===== src/rtl/counter_bcd_ndigit_pkg.sv =====
// Shared types and limits for the N-digit BCD event counter.
package counter_bcd_ndigit_pkg;

  typedef logic [3:0] bcd_digit_t;

  localparam bcd_digit_t BCD_MAX    = 4'd9;
  localparam int         MAX_DIGITS = 12;

  // An out-of-range code returns to zero, so a digit can never leave 0..9.
  function automatic bcd_digit_t bcd_inc(input bcd_digit_t d);
    return (d >= BCD_MAX) ? 4'd0 : d + 4'd1;
  endfunction

endpackage


===== src/rtl/counter_bcd_ndigit_if.sv =====
// Control inputs and result outputs of the BCD counter, grouped as one bus.
interface counter_bcd_ndigit_if #(parameter int DIGITS = 8);

  logic                  enable_in;
  logic                  clear_in;
  logic                  latch_in;
  logic [4*DIGITS-1:0]   count_out;
  logic [4*DIGITS-1:0]   latched_out;
  logic                  overflow_out;
  logic                  latched_overflow_out;
  logic                  latched_valid_out;
  logic                  carry_out;

  modport master (
    output enable_in, clear_in, latch_in,
    input  count_out, latched_out, overflow_out,
           latched_overflow_out, latched_valid_out, carry_out
  );

  modport slave (
    input  enable_in, clear_in, latch_in,
    output count_out, latched_out, overflow_out,
           latched_overflow_out, latched_valid_out, carry_out
  );

endinterface


===== src/rtl/counter_bcd_ndigit_bcd_digit_cell.sv =====
// One decimal digit of the cascade: increments on carry-in, passes carry on at 9.
module bcd_digit_cell
  import counter_bcd_ndigit_pkg::*;
(
  input  logic       clk,
  input  logic       rst,
  input  logic       clear_in,
  input  logic       carry_in,
  output bcd_digit_t digit_out,
  output logic       is_max_out,
  output logic       carry_out
);

  bcd_digit_t digit_q;
  bcd_digit_t digit_d;

  always_comb begin
    digit_d = digit_q;
    if (clear_in) begin
      digit_d = '0;
    end else if (carry_in) begin
      digit_d = bcd_inc(digit_q);
    end
  end

  always_ff @(posedge clk or posedge rst) begin
    if (rst) begin
      digit_q <= '0;
    end else begin
      digit_q <= digit_d;
    end
  end

  assign digit_out  = digit_q;
  assign is_max_out = (digit_q == BCD_MAX);
  assign carry_out  = carry_in && is_max_out;

endmodule


===== src/rtl/counter_bcd_ndigit.sv =====
// N-digit cascaded BCD counter with sticky overflow and a capture register.
module counter_bcd_ndigit
  import counter_bcd_ndigit_pkg::*;
#(
  parameter int DIGITS   = 8,
  parameter int SATURATE = 0
)
(
  input  logic               clk_in,
  input  logic               reset_in,
  counter_bcd_ndigit_if.slave bus
);

  if (DIGITS < 1 || DIGITS > MAX_DIGITS) begin : g_bad_digits
    $error("counter_bcd_ndigit: DIGITS must be in 1..12");
  end

  logic [4*DIGITS-1:0] count;
  logic [DIGITS-1:0]   is_max;
  logic [DIGITS:0]     carry;
  logic                all_nines;
  logic                max_hit;

  logic                overflow_q, overflow_d;
  logic [4*DIGITS-1:0] latched_q, latched_d;
  logic                latched_ovf_q, latched_ovf_d;
  logic                latched_valid_q, latched_valid_d;

  assign all_nines = &is_max;

  // In saturating mode the chain is never started at all-nines, so the count holds.
  assign carry[0] = bus.enable_in && !bus.clear_in && !((SATURATE != 0) && all_nines);

  for (genvar k = 0; k < DIGITS; k++) begin : g_digit
    bcd_digit_cell u_cell (
      .clk        (clk_in),
      .rst        (reset_in),
      .clear_in   (bus.clear_in),
      .carry_in   (carry[k]),
      .digit_out  (count[4*k +: 4]),
      .is_max_out (is_max[k]),
      .carry_out  (carry[k+1])
    );
  end

  // Wrap mode sees the event as carry out of the top digit; saturate mode never ripples.
  assign max_hit = (SATURATE != 0) ? (bus.enable_in && !bus.clear_in && all_nines)
                                   : carry[DIGITS];

  always_comb begin
    overflow_d      = overflow_q;
    latched_d       = latched_q;
    latched_ovf_d   = latched_ovf_q;
    latched_valid_d = bus.latch_in;
    if (bus.clear_in) begin
      overflow_d = 1'b0;
    end else if (max_hit) begin
      overflow_d = 1'b1;
    end
    if (bus.latch_in) begin
      latched_d     = count;
      latched_ovf_d = overflow_q;
    end
  end

  always_ff @(posedge clk_in or posedge reset_in) begin
    if (reset_in) begin
      overflow_q      <= 1'b0;
      latched_q       <= '0;
      latched_ovf_q   <= 1'b0;
      latched_valid_q <= 1'b0;
    end else begin
      overflow_q      <= overflow_d;
      latched_q       <= latched_d;
      latched_ovf_q   <= latched_ovf_d;
      latched_valid_q <= latched_valid_d;
    end
  end

  assign bus.count_out            = count;
  assign bus.latched_out          = latched_q;
  assign bus.overflow_out         = overflow_q;
  assign bus.latched_overflow_out = latched_ovf_q;
  assign bus.latched_valid_out    = latched_valid_q;
  assign bus.carry_out            = max_hit && !reset_in;

endmodule


===== src/flat_wrapper.sv =====
// flat-port wrapper written by rule: the top's interface ports become plain ports
module counter_bcd_ndigit_flat import counter_bcd_ndigit_pkg::*;
#(
  parameter int DIGITS   = 8,
  parameter int SATURATE = 0
)
  (clk_in, reset_in, bus_enable_in, bus_clear_in, bus_latch_in, bus_count_out, bus_latched_out, bus_overflow_out, bus_latched_overflow_out, bus_latched_valid_out, bus_carry_out);
  counter_bcd_ndigit_if #(.DIGITS(DIGITS)) bus_i ();
  input  logic clk_in;
  input  logic reset_in;
  input wire logic [$bits(bus_i.enable_in)-1:0] bus_enable_in;
  input wire logic [$bits(bus_i.clear_in)-1:0] bus_clear_in;
  input wire logic [$bits(bus_i.latch_in)-1:0] bus_latch_in;
  output wire logic [$bits(bus_i.count_out)-1:0] bus_count_out;
  output wire logic [$bits(bus_i.latched_out)-1:0] bus_latched_out;
  output wire logic [$bits(bus_i.overflow_out)-1:0] bus_overflow_out;
  output wire logic [$bits(bus_i.latched_overflow_out)-1:0] bus_latched_overflow_out;
  output wire logic [$bits(bus_i.latched_valid_out)-1:0] bus_latched_valid_out;
  output wire logic [$bits(bus_i.carry_out)-1:0] bus_carry_out;
  assign bus_i.enable_in = bus_enable_in;
  assign bus_i.clear_in = bus_clear_in;
  assign bus_i.latch_in = bus_latch_in;
  assign bus_count_out = bus_i.count_out;
  assign bus_latched_out = bus_i.latched_out;
  assign bus_overflow_out = bus_i.overflow_out;
  assign bus_latched_overflow_out = bus_i.latched_overflow_out;
  assign bus_latched_valid_out = bus_i.latched_valid_out;
  assign bus_carry_out = bus_i.carry_out;
  counter_bcd_ndigit #(.DIGITS(DIGITS), .SATURATE(SATURATE)) u_core (.clk_in(clk_in), .reset_in(reset_in), .bus(bus_i));
endmodule

===== config.mk =====
export PLATFORM = ihp-sg13g2
export DESIGN_NAME = counter_bcd_ndigit_flat
export DESIGN_NICKNAME = d
export VERILOG_FILES = /design/src/rtl/counter_bcd_ndigit_pkg.sv /design/src/rtl/counter_bcd_ndigit_if.sv /design/src/rtl/counter_bcd_ndigit_bcd_digit_cell.sv /design/src/rtl/counter_bcd_ndigit.sv /design/src/flat_wrapper.sv
export SDC_FILE = /design/constraint.sdc
export NUM_CORES = 1
export LEC_CHECK = 0
export BUFFER_PORTS_ARGS = -buffer_cell sg13g2_buf_2
export CAP_MARGIN = 20
export CORE_UTILIZATION = 60
export CTS_BUF_LIST = sg13g2_buf_2
export CTS_CLUSTER_SIZE = 8
export DETAILED_ROUTE_END_ITERATION = 8
export GPL_ROUTABILITY_DRIVEN = 0
export PLACE_DENSITY = 0.91
export SLEW_MARGIN = 20
export SYNTH_ARGS = -nofsm -noshare
export SYNTH_HDL_FRONTEND = slang
export SYNTH_HIERARCHICAL = 1
export SYNTH_SLANG_ARGS = --single-unit

===== constraint.sdc =====
create_clock -name clk_in -period 4.85 [get_ports clk_in]
set_input_delay 0.7275 -clock clk_in [delete_from_list [all_inputs] [get_ports clk_in]]
set_output_delay 0.7275 -clock clk_in [all_outputs]
set_load 0.02 [all_outputs]

# Word-level counts from Yosys, hierarchy flattened
# Index checks and enable logic that the tools add are counted.
# totals
ff_bits	67
inputBits	5
out_inout_bits	68
wordCells	83
# op_classes
n_addsub	8
n_lt_le_gt_ge	8
eq_ne	8
n_mux	26
n_reduce_logical	21
# op_table
operator	count
4-bit two-way mux	24
4-bit by 1-bit adder with 4-bit output (second input constant)	8
4-bit == test (second input constant)	8
4-bit >= comparator (second input constant)	8
2-bit nonzero test	9
1-bit logical AND	10
1-bit logical NOT	2
1-bit two-way mux	2

# Depth between registers and ports, before layout
# Gate-level depths: netlist (run 1).
# depth
word_depth	12
depth_mapped	12

# Hierarchy
# The synthesis (run 1) kept the hierarchy.
# modules_own_cells
module	n_inst	cells_per_inst	area_per_inst_um2	seq_area_each_um2
bcd_digit_cell	8	27	420.8	196.0
counter_bcd_ndigit	1	77	2538.3	1714.6

# Least setup slack after synthesis (run 1)
# Ideal clock, no wire load.
# synth_path
kind	in2out
startpoint	input port bus_enable_in
endpoint	output port bus_carry_out
arrival_ns	2.217
required_time_ns	4.123
setup_slack_ns	1.906
path_stages	10
n_path_buf	0
path_cell_list	nor2b_1 > and2_1 > and2_1 > and2_1 > and2_1 > and2_1 > and2_1 > and2_1 > and2_1 > nor2b_1
# synth_between
elab_chain_len	10
# synth_rtl
element	line_no	rtl
from (decl)	flat_wrapper.sv:11	input wire logic [$bits(bus_i.enable_in)-1:0] bus_enable_in;
1-bit logical AND	--	
1-bit logical AND	counter_bcd_ndigit_bcd_digit_cell.sv:36	assign carry_out = carry_in && is_max_out;
net u_core.carry[1]	counter_bcd_ndigit.sv:20	logic [DIGITS:0] carry;
1-bit logical AND	counter_bcd_ndigit_bcd_digit_cell.sv:36	
net u_core.carry[2]	counter_bcd_ndigit.sv:20	
1-bit logical AND	counter_bcd_ndigit_bcd_digit_cell.sv:36	
net u_core.carry[3]	counter_bcd_ndigit.sv:20	
1-bit logical AND	counter_bcd_ndigit_bcd_digit_cell.sv:36	
net u_core.carry[4]	counter_bcd_ndigit.sv:20	
[1 not listed]	--	
net u_core.carry[5]	counter_bcd_ndigit.sv:20	
1-bit logical AND	counter_bcd_ndigit_bcd_digit_cell.sv:36	
net u_core.carry[6]	counter_bcd_ndigit.sv:20	
1-bit logical AND	counter_bcd_ndigit_bcd_digit_cell.sv:36	
net u_core.carry[7]	counter_bcd_ndigit.sv:20	
1-bit logical AND	counter_bcd_ndigit_bcd_digit_cell.sv:36	
net u_core.carry[8]	counter_bcd_ndigit.sv:20	
1-bit logical AND	counter_bcd_ndigit.sv:85	assign bus.carry_out = max_hit && !reset_in;
to (decl)	flat_wrapper.sv:19	output wire logic [$bits(bus_i.carry_out)-1:0] bus_carry_out;
# The timed path passes the listed nets, and every way through them passes these cells.

# Worst setup path in the final report (run 1)
# layout_path
startpoint	input port bus_clear_in
endpoint	output port bus_carry_out
# layout_between
elab_chain_len	11
# layout_rtl
element	line_no	rtl
from (decl)	flat_wrapper.sv:12	input wire logic [$bits(bus_i.clear_in)-1:0] bus_clear_in;
1-bit logical NOT	counter_bcd_ndigit.sv:32	assign carry[0] = bus.enable_in && !bus.clear_in && !((SATURATE != 0) && all_nines);
1-bit logical AND	--	
net u_core.carry[0]	counter_bcd_ndigit.sv:20	
1-bit logical AND	counter_bcd_ndigit_bcd_digit_cell.sv:36	
net u_core.carry[1]	counter_bcd_ndigit.sv:20	
1-bit logical AND	counter_bcd_ndigit_bcd_digit_cell.sv:36	
net u_core.carry[2]	counter_bcd_ndigit.sv:20	
1-bit logical AND	counter_bcd_ndigit_bcd_digit_cell.sv:36	
net u_core.carry[3]	counter_bcd_ndigit.sv:20	
[1 not listed]	--	
net u_core.carry[4]	counter_bcd_ndigit.sv:20	
[1 not listed]	--	
net u_core.carry[5]	counter_bcd_ndigit.sv:20	
1-bit logical AND	counter_bcd_ndigit_bcd_digit_cell.sv:36	
net u_core.carry[6]	counter_bcd_ndigit.sv:20	
1-bit logical AND	counter_bcd_ndigit_bcd_digit_cell.sv:36	
net u_core.carry[7]	counter_bcd_ndigit.sv:20	
1-bit logical AND	counter_bcd_ndigit_bcd_digit_cell.sv:36	
net u_core.carry[8]	counter_bcd_ndigit.sv:20	
1-bit logical AND	counter_bcd_ndigit.sv:85	
# The timed path passes the listed nets, and every way through them passes these cells.

==> results_dict.tcl, run 1 <==
set metrics [dict create \
    grt_util_all_layers 0.08422 \
    power_density_nw_per_um2 142.5 \
    first_iter_violations 200 \
    wl_metal2_um 5711 \
    worstMarginPinSlew_ps 238.2 \
    end_kind "output pin" \
    finalPower_w 0.0009742 \
    cts_hold_buf 0 \
    slew_violations 0 \
    wl_metal3_um 4567 \
    coreArea_um2 9344 \
    slowest_delay_ps 190 \
    num-fill-cells 408 \
    fmax_mhz 308.1 \
    clock_path_buffers 2 \
    worst-path-stages 12 \
    ys.warnings.count 12 \
    first_global_vias 2635 \
    tap_cells 0 \
    cts_root_buf "buf_2" \
    num_rows 25 \
    syn_area_per_cell_um2 20.16 \
    cp.required_ps 4120 \
    io_pins 73 \
    post-route-drc-count 0 \
    critPathMaxFanout 7 \
    synth.distinct_cells 18 \
    post_cts_resized 0 \
    ff2ff_path_depth 12 \
    max_cap_viol_count 0 \
    cp_cell_sequence "buf_2 > nor2b_1 > and2_1 > and2_1 > and2_1 > and2_1 > and2_1 > and2_1 > and2_1 > and2_1 > nor2b_1 > buf_2" \
    numPortBuffers 72 \
    numClockSinks 67 \
    h-tree-depth 4 \
    drive_gt1_frac 0.3121 \
    clk_pin_slew_ps 50 \
    postCtsSetupBuffers 0 \
    crit_type "in -> out" \
    hold_viol 0 \
    drv_fanout 1 \
    hp-class "reg -> reg" \
    multi_input_area_um2 2335 \
    maxSlewHeadroom 0.9050 \
    area_growth_pct 15.73 \
    seqCellArea_um2 3282 \
    fin_nets 417 \
    setup_viol_count_final 0 \
    routed-via-count 2581 \
    crit_top_cell "and2_1" \
    holdWs_ps 322.5 \
    skew_ps 11.13 \
    rsz0062_at_grt "false" \
    cts_made_buffers 17 \
    wl_per_cell_um 25.09 \
    ir_drop_v 0.001323 \
    crit_arrival_ps 2520 \
    outcome "complete, but fails checks" \
    hold_start "u_core/bus.latched_out[9]$_DFFE_PP0P_" \
    min_period_over_period 0.6692 \
    p_leak_nw 197.2 \
    netlist_area_um2 5906 \
    critPathTopFamily "simple AND/OR/NAND/NOR gates" \
    setup_tns_ps 0 \
    antenna_found_initial 0 \
    die_h_um 134.2 \
    dp_hpwl_um 8253 \
    cp_slowest_cell "and2_1" \
    antenna_cells 0 \
    crit_buf_inv 2 \
    drt-vias-per-instance 6.102 \
    violations "max-fanout violations" \
    ys_seq_area_frac 0.5558 \
    r2r-start "u_core/g_digit[0].u_cell/digit_out[2]$_DFFE_PP0P_" \
    fin_crit_ps 3245 \
    grt_pass1_wl_um 16980 \
    routed_wl_um 10610 \
    start_util 0.6320 \
    crit_path_start_kind "input port" \
    ys_ff_latch 67 \
    min_path_cells 1 \
    cp-startpoint "bus_clear_in" \
    cts_tree "done" \
    die_x_um 134.2 \
    clock_latency_ps 320 \
    drtPass1Iterations 4 \
    grt-ovfl-total 0 \
    metal4WireLength_um 331 \
    grt_max_degree 17 \
    ant_nets 0 \
    syn-num-nets 298 \
    die_area_um2 18010 \
    syn_inst 293 \
]
==> metal layers <==
layer	part of all wire	global-route usage
Metal2	0.54	0.2188
Metal3	0.43	0.1286
Metal4	0.031	0
Metal5	0	0
==> worst register-to-register path: stages (launching register included) <==
cell      delay (ps)
dfrbpq_1         250
nor2b_2           70
and2_2           110
and2_1           140
and2_1           170
and2_1           170
and2_1           160
and2_1           180
and2_1           170
and2_1           170
nor2b_2          150
nand4_1          120
a21oi_1           80
==> layout make-up <==
type | instances | share of cell area
clock inverter | 13 | 0.01035
clock buffer | 17 | 0.02256
sequential | 67 | 0.4802
multi-input combinational | 205 | 0.3417
timing repair buffer | 104 | 0.1295
inverter | 17 | 0.01566
==> power breakdown <==
| group | internal [W] | switching [W] | total, W |
|---|---|---|---|
| registers | 0.000744 | 0.000000926 | 0.000745 |
| logic | 0.0000116 | 0.0000184 | 0.0000300 |
| clock network | 0.0000760 | 0.000123 | 0.000199 |
==> through the flow <==
| stage | std cells | setup WS [ps] | area [um^2] | util |
|---|---|---|---|---|
| floorplan | 293 | 1906 | 5906 | - |
| global placement | 393 | 1684 | 6610 | 0.7074 |
| detailed placement | 393 | 1623 | 6610 | 0.7074 |
| CTS | 423 | 1607 | 6835 | 0.7315 |
| global route | 423 | 1413 | 6835 | 0.7315 |
| finish | 423 | 1605 | 6835 | 0.7315 |
==> worst paths after layout <==
| check | end | slack [ps] |
|---|---|---|
| max | bus_carry_out | 1600 |
| min | u_core/bus.latched_out[9]$_DFFE_PP0P_ | 320 |
| max reg2reg | u_core/g_digit[7].u_cell/digit_out[3]$_DFFE_PP0P_ | 2780 |
| min reg2reg | u_core/bus.latched_out[9]$_DFFE_PP0P_ | 320 |
| max in group asynchronous | u_core/bus.latched_out[16]$_DFFE_PP0P_ | 3190 |
| min in group asynchronous | u_core/bus.latched_out[28]$_DFFE_PP0P_ | 670 |
==> logic make-up (layout without fill, tap and decap cells) <==
group	count (synthesis)	in the layout	synth area share
flip-flops	67	67	0.5558
buffers and inverters	21	151	0.04886
AO/OA/AOI/OAI	64	64	0.1055
multiplexers	33	33	0.1023
AND/OR/NAND/NOR	108	108	0.1874
==> synthesized netlist by cell type <==
| library cell | count | area (um^2) |
|---|---|---|
| mux2_2 | 3 | 59.88 |
| and2_2 | 8 | 87.09 |
| nand4_1 | 8 | 87.09 |
| dfrbpq_1 | 67 | 3282 |
| o21ai_1 | 16 | 145.2 |
| nor2_1 | 18 | 130.6 |
| nand2_1 | 16 | 116.1 |
| and2_1 | 8 | 72.58 |
| inv_1 | 9 | 48.99 |
| or4_1 | 8 | 116.1 |
| a22oi_1 | 24 | 260.4 |
| inv_2 | 8 | 58.06 |
| nor2b_2 | 24 | 304.8 |
| a21oi_1 | 24 | 217.7 |
| nor2b_1 | 10 | 90.72 |
| nand3b_1 | 8 | 101.6 |
| mux2_1 | 30 | 544.3 |
| buf_16 | 4 | 181.4 |
==> layout by cell type (no fill, tap or decap) <==
cell type  instances
dfrbpq_1          67
and2_1             8
o21ai_1           16
buf_2             89
inv_2              8
inv_1             22
nor2_1            18
and2_2             8
nor2b_1           10
nand4_1            8
a21oi_1           24
nand2_1           16
nand3b_1           8
a22oi_1           24
or4_1              8
mux2_1            30
nor2b_2           24
buf_1             32
mux2_2             3
==> registers in the layout, summed over array words and instances (netlist names) <==
| signal | cells |
|---|---|
| u_core/bus.overflow_out | 1 |
| u_core/bus.latched_out | 32 |
| u_core/g_digit.u_cell/digit_out | 32 |
| u_core/bus.latched_valid_out | 1 |
| u_core/bus.latched_overflow_out | 1 |
(Power assumes the default switching activity.)
==> run 2: changes to the inputs <==
--- a/config.mk
+++ b/config.mk
@@ -7,12 +7,12 @@
 export LEC_CHECK = 0
 export BUFFER_PORTS_ARGS = -buffer_cell sg13g2_buf_2
 export CAP_MARGIN = 20
-export CORE_UTILIZATION = 60
+export CORE_UTILIZATION = 56
 export CTS_BUF_LIST = sg13g2_buf_2
 export CTS_CLUSTER_SIZE = 8
 export DETAILED_ROUTE_END_ITERATION = 8
 export GPL_ROUTABILITY_DRIVEN = 0
-export PLACE_DENSITY = 0.91
+export PLACE_DENSITY = 0.86
 export SLEW_MARGIN = 20
 export SYNTH_ARGS = -nofsm -noshare
 export SYNTH_HDL_FRONTEND = slang
==> constraint.sdc (replaced) <==
create_clock -name clk_in -period 3.3 [get_ports clk_in]
set_input_delay 0.495 -clock clk_in [delete_from_list [all_inputs] [get_ports clk_in]]
set_output_delay 0.495 -clock clk_in [all_outputs]
set_load 0.02 [all_outputs]
==> results_dict.tcl, run 2 (synthesis results as in run 1) <==
set metrics [dict create \
    cts_root_buf "buf_2" \
    cp_cell_sequence "buf_2 > nor2b_1 > and2_1 > and2_1 > and2_1 > and2_1 > and2_1 > and2_1 > and2_1 > and2_1 > nor2b_1 > buf_2" \
    fin_nets 416 \
    violations "max-fanout violations" \
    area_growth_pct 15.61 \
    cts_hold_buf 0 \
    grt-ovfl-total 0 \
    dp_hpwl_um 8426 \
    coreArea_um2 10050 \
    die_x_um 137.7 \
    routed-via-count 2622 \
    post_cts_resized 0 \
    setup_viol_count_final 0 \
    postCtsSetupBuffers 0 \
    rsz0062_at_grt "false" \
    critPathMaxFanout 5 \
    max_cap_viol_count 0 \
    clock_latency_ps 330 \
    fmax_mhz 361.9 \
    end_kind "output pin" \
    die_h_um 137.7 \
    finalPower_w 0.001437 \
    min_path_cells 1 \
    slowest_delay_ps 190 \
    first_global_vias 2668 \
    maxSlewHeadroom 0.9015 \
    numClockSinks 67 \
    cp_slowest_cell "and2_1" \
    antenna_cells 0 \
    io_pins 73 \
    start_util 0.5878 \
    numPortBuffers 72 \
    grt_pass1_wl_um 17790 \
    wl_per_cell_um 26.32 \
    min_period_over_period 0.8374 \
    fin_crit_ps 2763 \
    cts_tree "done" \
    worstMarginPinSlew_ps 247.1 \
    clk_pin_slew_ps 60 \
    drive_gt1_frac 0.3128 \
    clock_path_buffers 2 \
    hold_viol 0 \
    routed_wl_um 11110 \
    setup_tns_ps 0 \
    ant_nets 0 \
    slew_violations 0 \
    layout_common_cells "89 x buf_2, 67 x dfrbpq_1, 31 x buf_1, 30 x mux2_1" \
    place_inst 392 \
    grt_max_degree 17 \
    crit_arrival_ps 2270 \
    tap_cells 0 \
    cts_made_buffers 17 \
    power_density_nw_per_um2 210.4 \
    num-fill-cells 459 \
    final_cell_count_no_fill 422 \
    drv_fanout 1 \
    final_common_cell "buf_2" \
    first_iter_violations 178 \
    crit_path_start_kind "input port" \
    timing.final.ws_setup_ps 536.5 \
    skew_ps 11.38 \
    crit_type "in -> out" \
    ir_drop_v 0.001638 \
    crit_top_cell "and2_1" \
    h-tree-depth 4 \
    finalCoreUtilization 0.6795 \
    post-route-drc-count 0 \
    ff2ff_path_depth 12 \
    p_leak_nw 242.6 \
    num_rows 26 \
    drt-vias-per-instance 6.213 \
    hp-class "in -> reg" \
    outcome "complete, but fails checks" \
    drtPass1Iterations 4 \
    die_area_um2 18960 \
    grt_util_all_layers 0.08219 \
    cp.required_ps 2800 \
    antenna_found_initial 0 \
    dp_slack_ps 544.9 \
]
==> run 2: cell count changes in the layout (fill, tap and decap cells not counted) <==
cell   change
buf_1      -1
==> run 2: through the flow <==
step                      area, um^2  hold WS [ps]
final                           6828         296.6
after detailed placement        6603         308.5
after global routing            6828         247.2
after global placement          6603         301.1
after floorplan                 5906         339.1
after CTS                       6828         284.0
==> run 2: where the power goes <==
group	switching (W)	total (W)	internal, W
clock	0.000186	0.000298	0.000112
combinational	0.0000273	0.0000442	0.0000169
sequential	0.00000144	0.00109	0.00109
total	0.000215	0.00144	0.00122
==> run 2: layer usage <==
layer / wire length (um) / track usage / share of wire
Metal2: 5897 / 0.2175 / 0.53
Metal3: 4834 / 0.1232 / 0.44
Metal4: 346 / 0 / 0.031
Metal5: 29 / 0 / 0.0026
==> run 2: area by class of cell <==
class / instances / area (um^2) / share of cell area
clock buffer: 17 / 154.2 / 0.02259
clock inverter: 13 / 70.76 / 0.01036
inverter: 17 / 107.1 / 0.01568
multi-input combinational: 205 / 2335 / 0.3420
sequential: 67 / 3282 / 0.4807
timing repair buffer: 103 / 878.2 / 0.1286
==> run 2: path summary, 6_finish.rpt <==
kind	startpoint	to	slack, ps
max	bus_clear_in	bus_carry_out	540
min	bus_latch_in	u_core/bus.latched_valid_out$_DFF_PP0_	300
max reg2reg	u_core/g_digit[0].u_cell/digit_out[1]$_DFFE_PP0P_	u_core/g_digit[7].u_cell/digit_out[3]$_DFFE_PP0P_	1240
min reg2reg	u_core/bus.latched_out[9]$_DFFE_PP0P_	u_core/bus.latched_out[9]$_DFFE_PP0P_	320
max in group asynchronous	reset_in	u_core/bus.latched_out[15]$_DFFE_PP0P_	2290
min in group asynchronous	reset_in	u_core/bus.latched_overflow_out$_DFFE_PP0P_	460
==> run 2: worst max-delay path: cells and delay by family <==
family                 cells  cell delay (ps)
and+or+nand+nor           10             1580
buffers and inverters      2              190
==> run 3: changes to the inputs <==
==> constraint.sdc (replaced) <==
create_clock -name clk_in -period 2.7 [get_ports clk_in]
set_input_delay 0.405 -clock clk_in [delete_from_list [all_inputs] [get_ports clk_in]]
set_output_delay 0.405 -clock clk_in [all_outputs]
set_load 0.02 [all_outputs]
==> results_dict.tcl, run 3 (synthesis results as in run 1) <==
set metrics [dict create \
    outcome "complete, but fails checks" \
    violations "max-fanout violations" \
    post_cts_resized 0 \
    postCtsSetupBuffers 0 \
    r2r_setup_slack_ps 790 \
    dp_hpwl_um 8265 \
    critPathMaxFanout 5 \
    antenna_cells 0 \
    layout_common_cells "89 x buf_2, 65 x dfrbpq_1, 31 x buf_1, 30 x mux2_1" \
    reg2reg_to "u_core/g_digit[7].u_cell/digit_out[3]$_DFFE_PP0P_" \
    crit_type "reg -> out" \
    crit_top_cell "and2_2" \
    min_period_over_period 0.9208 \
    clock_path_buffers 2 \
    wl_per_cell_um 25.72 \
    routed_wl_um 10850 \
    first_iter_violations 178 \
    setup_tns_ps 0 \
    drive_gt1_frac 0.3318 \
    grt_pass1_wl_um 17340 \
    start_util 0.5878 \
    fin_crit_ps 2486 \
    antenna_found_initial 0 \
    tap_cells 0 \
    hold_viol 0 \
    fmax_mhz 402.2 \
    crit_path_start_kind "flip-flop" \
    power_density_nw_per_um2 256.3 \
    cp.required_ps 2300 \
    max_cap_viol_count 0 \
    die_h_um 137.7 \
    dp_slack_ps 105.8 \
    die_x_um 137.7 \
    ir_drop_v 0.002618 \
    numClockSinks 67 \
    drt-vias-per-instance 6.251 \
    drtPass1Iterations 4 \
    crit_end "bus_carry_out" \
    numPortBuffers 72 \
    r2r-start "u_core/g_digit[0].u_cell/digit_out[0]$_DFFE_PP0P_" \
    crit_arrival_ps 2080 \
    drv_fanout 1 \
    coreArea_um2 10050 \
    routed-via-count 2638 \
    cts_tree "done" \
    slowest_delay_ps 200 \
    maxSlewHeadroom 0.9053 \
    fin_nets 416 \
    ant_nets 0 \
    num_rows 26 \
    slew_violations 0 \
    cts_root_buf "buf_2" \
    clock_latency_ps 320 \
    p_leak_nw 242.5 \
    cts_made_buffers 17 \
    hp-class "in -> reg" \
    grt_max_degree 17 \
    skew_ps 14.67 \
    cp_cell_sequence "nor2b_2 > and2_2 > and2_1 > and2_2 > and2_2 > and2_2 > and2_2 > and2_2 > and2_2 > and2_1 > nor2b_1 > buf_2" \
    grt_util_all_layers 0.08056 \
    first_global_vias 2593 \
    rsz0062_at_grt "false" \
    num-fill-cells 462 \
    grt-ovfl-total 0 \
    io_pins 73 \
    min_path_cells 1 \
    ff2ff_path_depth 12 \
    worstMarginPinSlew_ps 237.4 \
    area_growth_pct 15.85 \
    end_kind "output pin" \
    setup_viol_count_final 0 \
    clk_pin_slew_ps 60 \
    timing.final.ws_setup_ps 213.7 \
    cts_hold_buf 0 \
    die_area_um2 18960 \
    final_common_cell "buf_2" \
    cp_slowest_cell "dfrbpq_1" \
    cp-startpoint "u_core/g_digit[0].u_cell/digit_out[0]$_DFFE_PP0P_" \
    post-route-drc-count 0 \
    h-tree-depth 4 \
]
run 3: changes by cell type in the layout (fill, tap and decap cells not counted):
cell	change
and2_1	-6
and2_2	+6
dfrbpq_1	-2
dfrbpq_2	+2
run 3: metrics by stage:
stage                     power [W]  cells  hold slack [ps]    util  cell area, um^2
after floorplan            0.001406    293            339.1       -             5906
after global placement     0.001414    392            304.3  0.6571             6603
after detailed placement   0.001416    392            299.5  0.6571             6603
after CTS                  0.001763    422            207.0  0.6795             6828
after global routing       0.001810    422            169.0  0.6809             6842
final                      0.001754    422            225.5  0.6809             6842
run 3: worst min-delay path by stage:
stage,from,end,slack [ps]
finish,bus_latch_in,u_core/bus.latched_valid_out$_DFF_PP0_,230
global route,bus_latch_in,u_core/bus.latched_valid_out$_DFF_PP0_,170
CTS,bus_latch_in,u_core/bus.latched_valid_out$_DFF_PP0_,210
detailed placement,u_core/bus.overflow_out$_DFFE_PP0P_,u_core/bus.overflow_out$_DFFE_PP0P_,300
global placement,u_core/bus.overflow_out$_DFFE_PP0P_,u_core/bus.overflow_out$_DFFE_PP0P_,300
floorplan,u_core/bus.overflow_out$_DFFE_PP0P_,u_core/bus.overflow_out$_DFFE_PP0P_,340
run 3: critical path, delay by kind of cell, from the launching register on:
family	cells	cell delay, ps
buffers and inverters	1	110
DFF	1	200
and+or+nand+nor	11	1470
run 3: final cells by class:
type                            count  area, um^2  area share
Clock buffer                       17       154.2     0.02254
Clock inverter                     13       70.76     0.01034
Inverter                           17       107.1     0.01565
Multi-Input combinational cell    205        2346      0.3429
Sequential cell                    67        3286      0.4802
Timing Repair Buffer              103       878.2      0.1283
run 3: metal layers:
metal   global-route usage  wire (um)  up-vias
Metal1                   -          -     1340
Metal2              0.2145       5728     1217
Metal3              0.1197       4780       81
Metal4                   0        344        0
Metal5                   0          0        -
run 3: power breakdown:
part / internal, W / switching, W
clock: 0.000137 / 0.000225
combinational: 0.0000207 / 0.0000337
sequential: 0.00134 / 0.00000173
total: 0.00149 / 0.000260
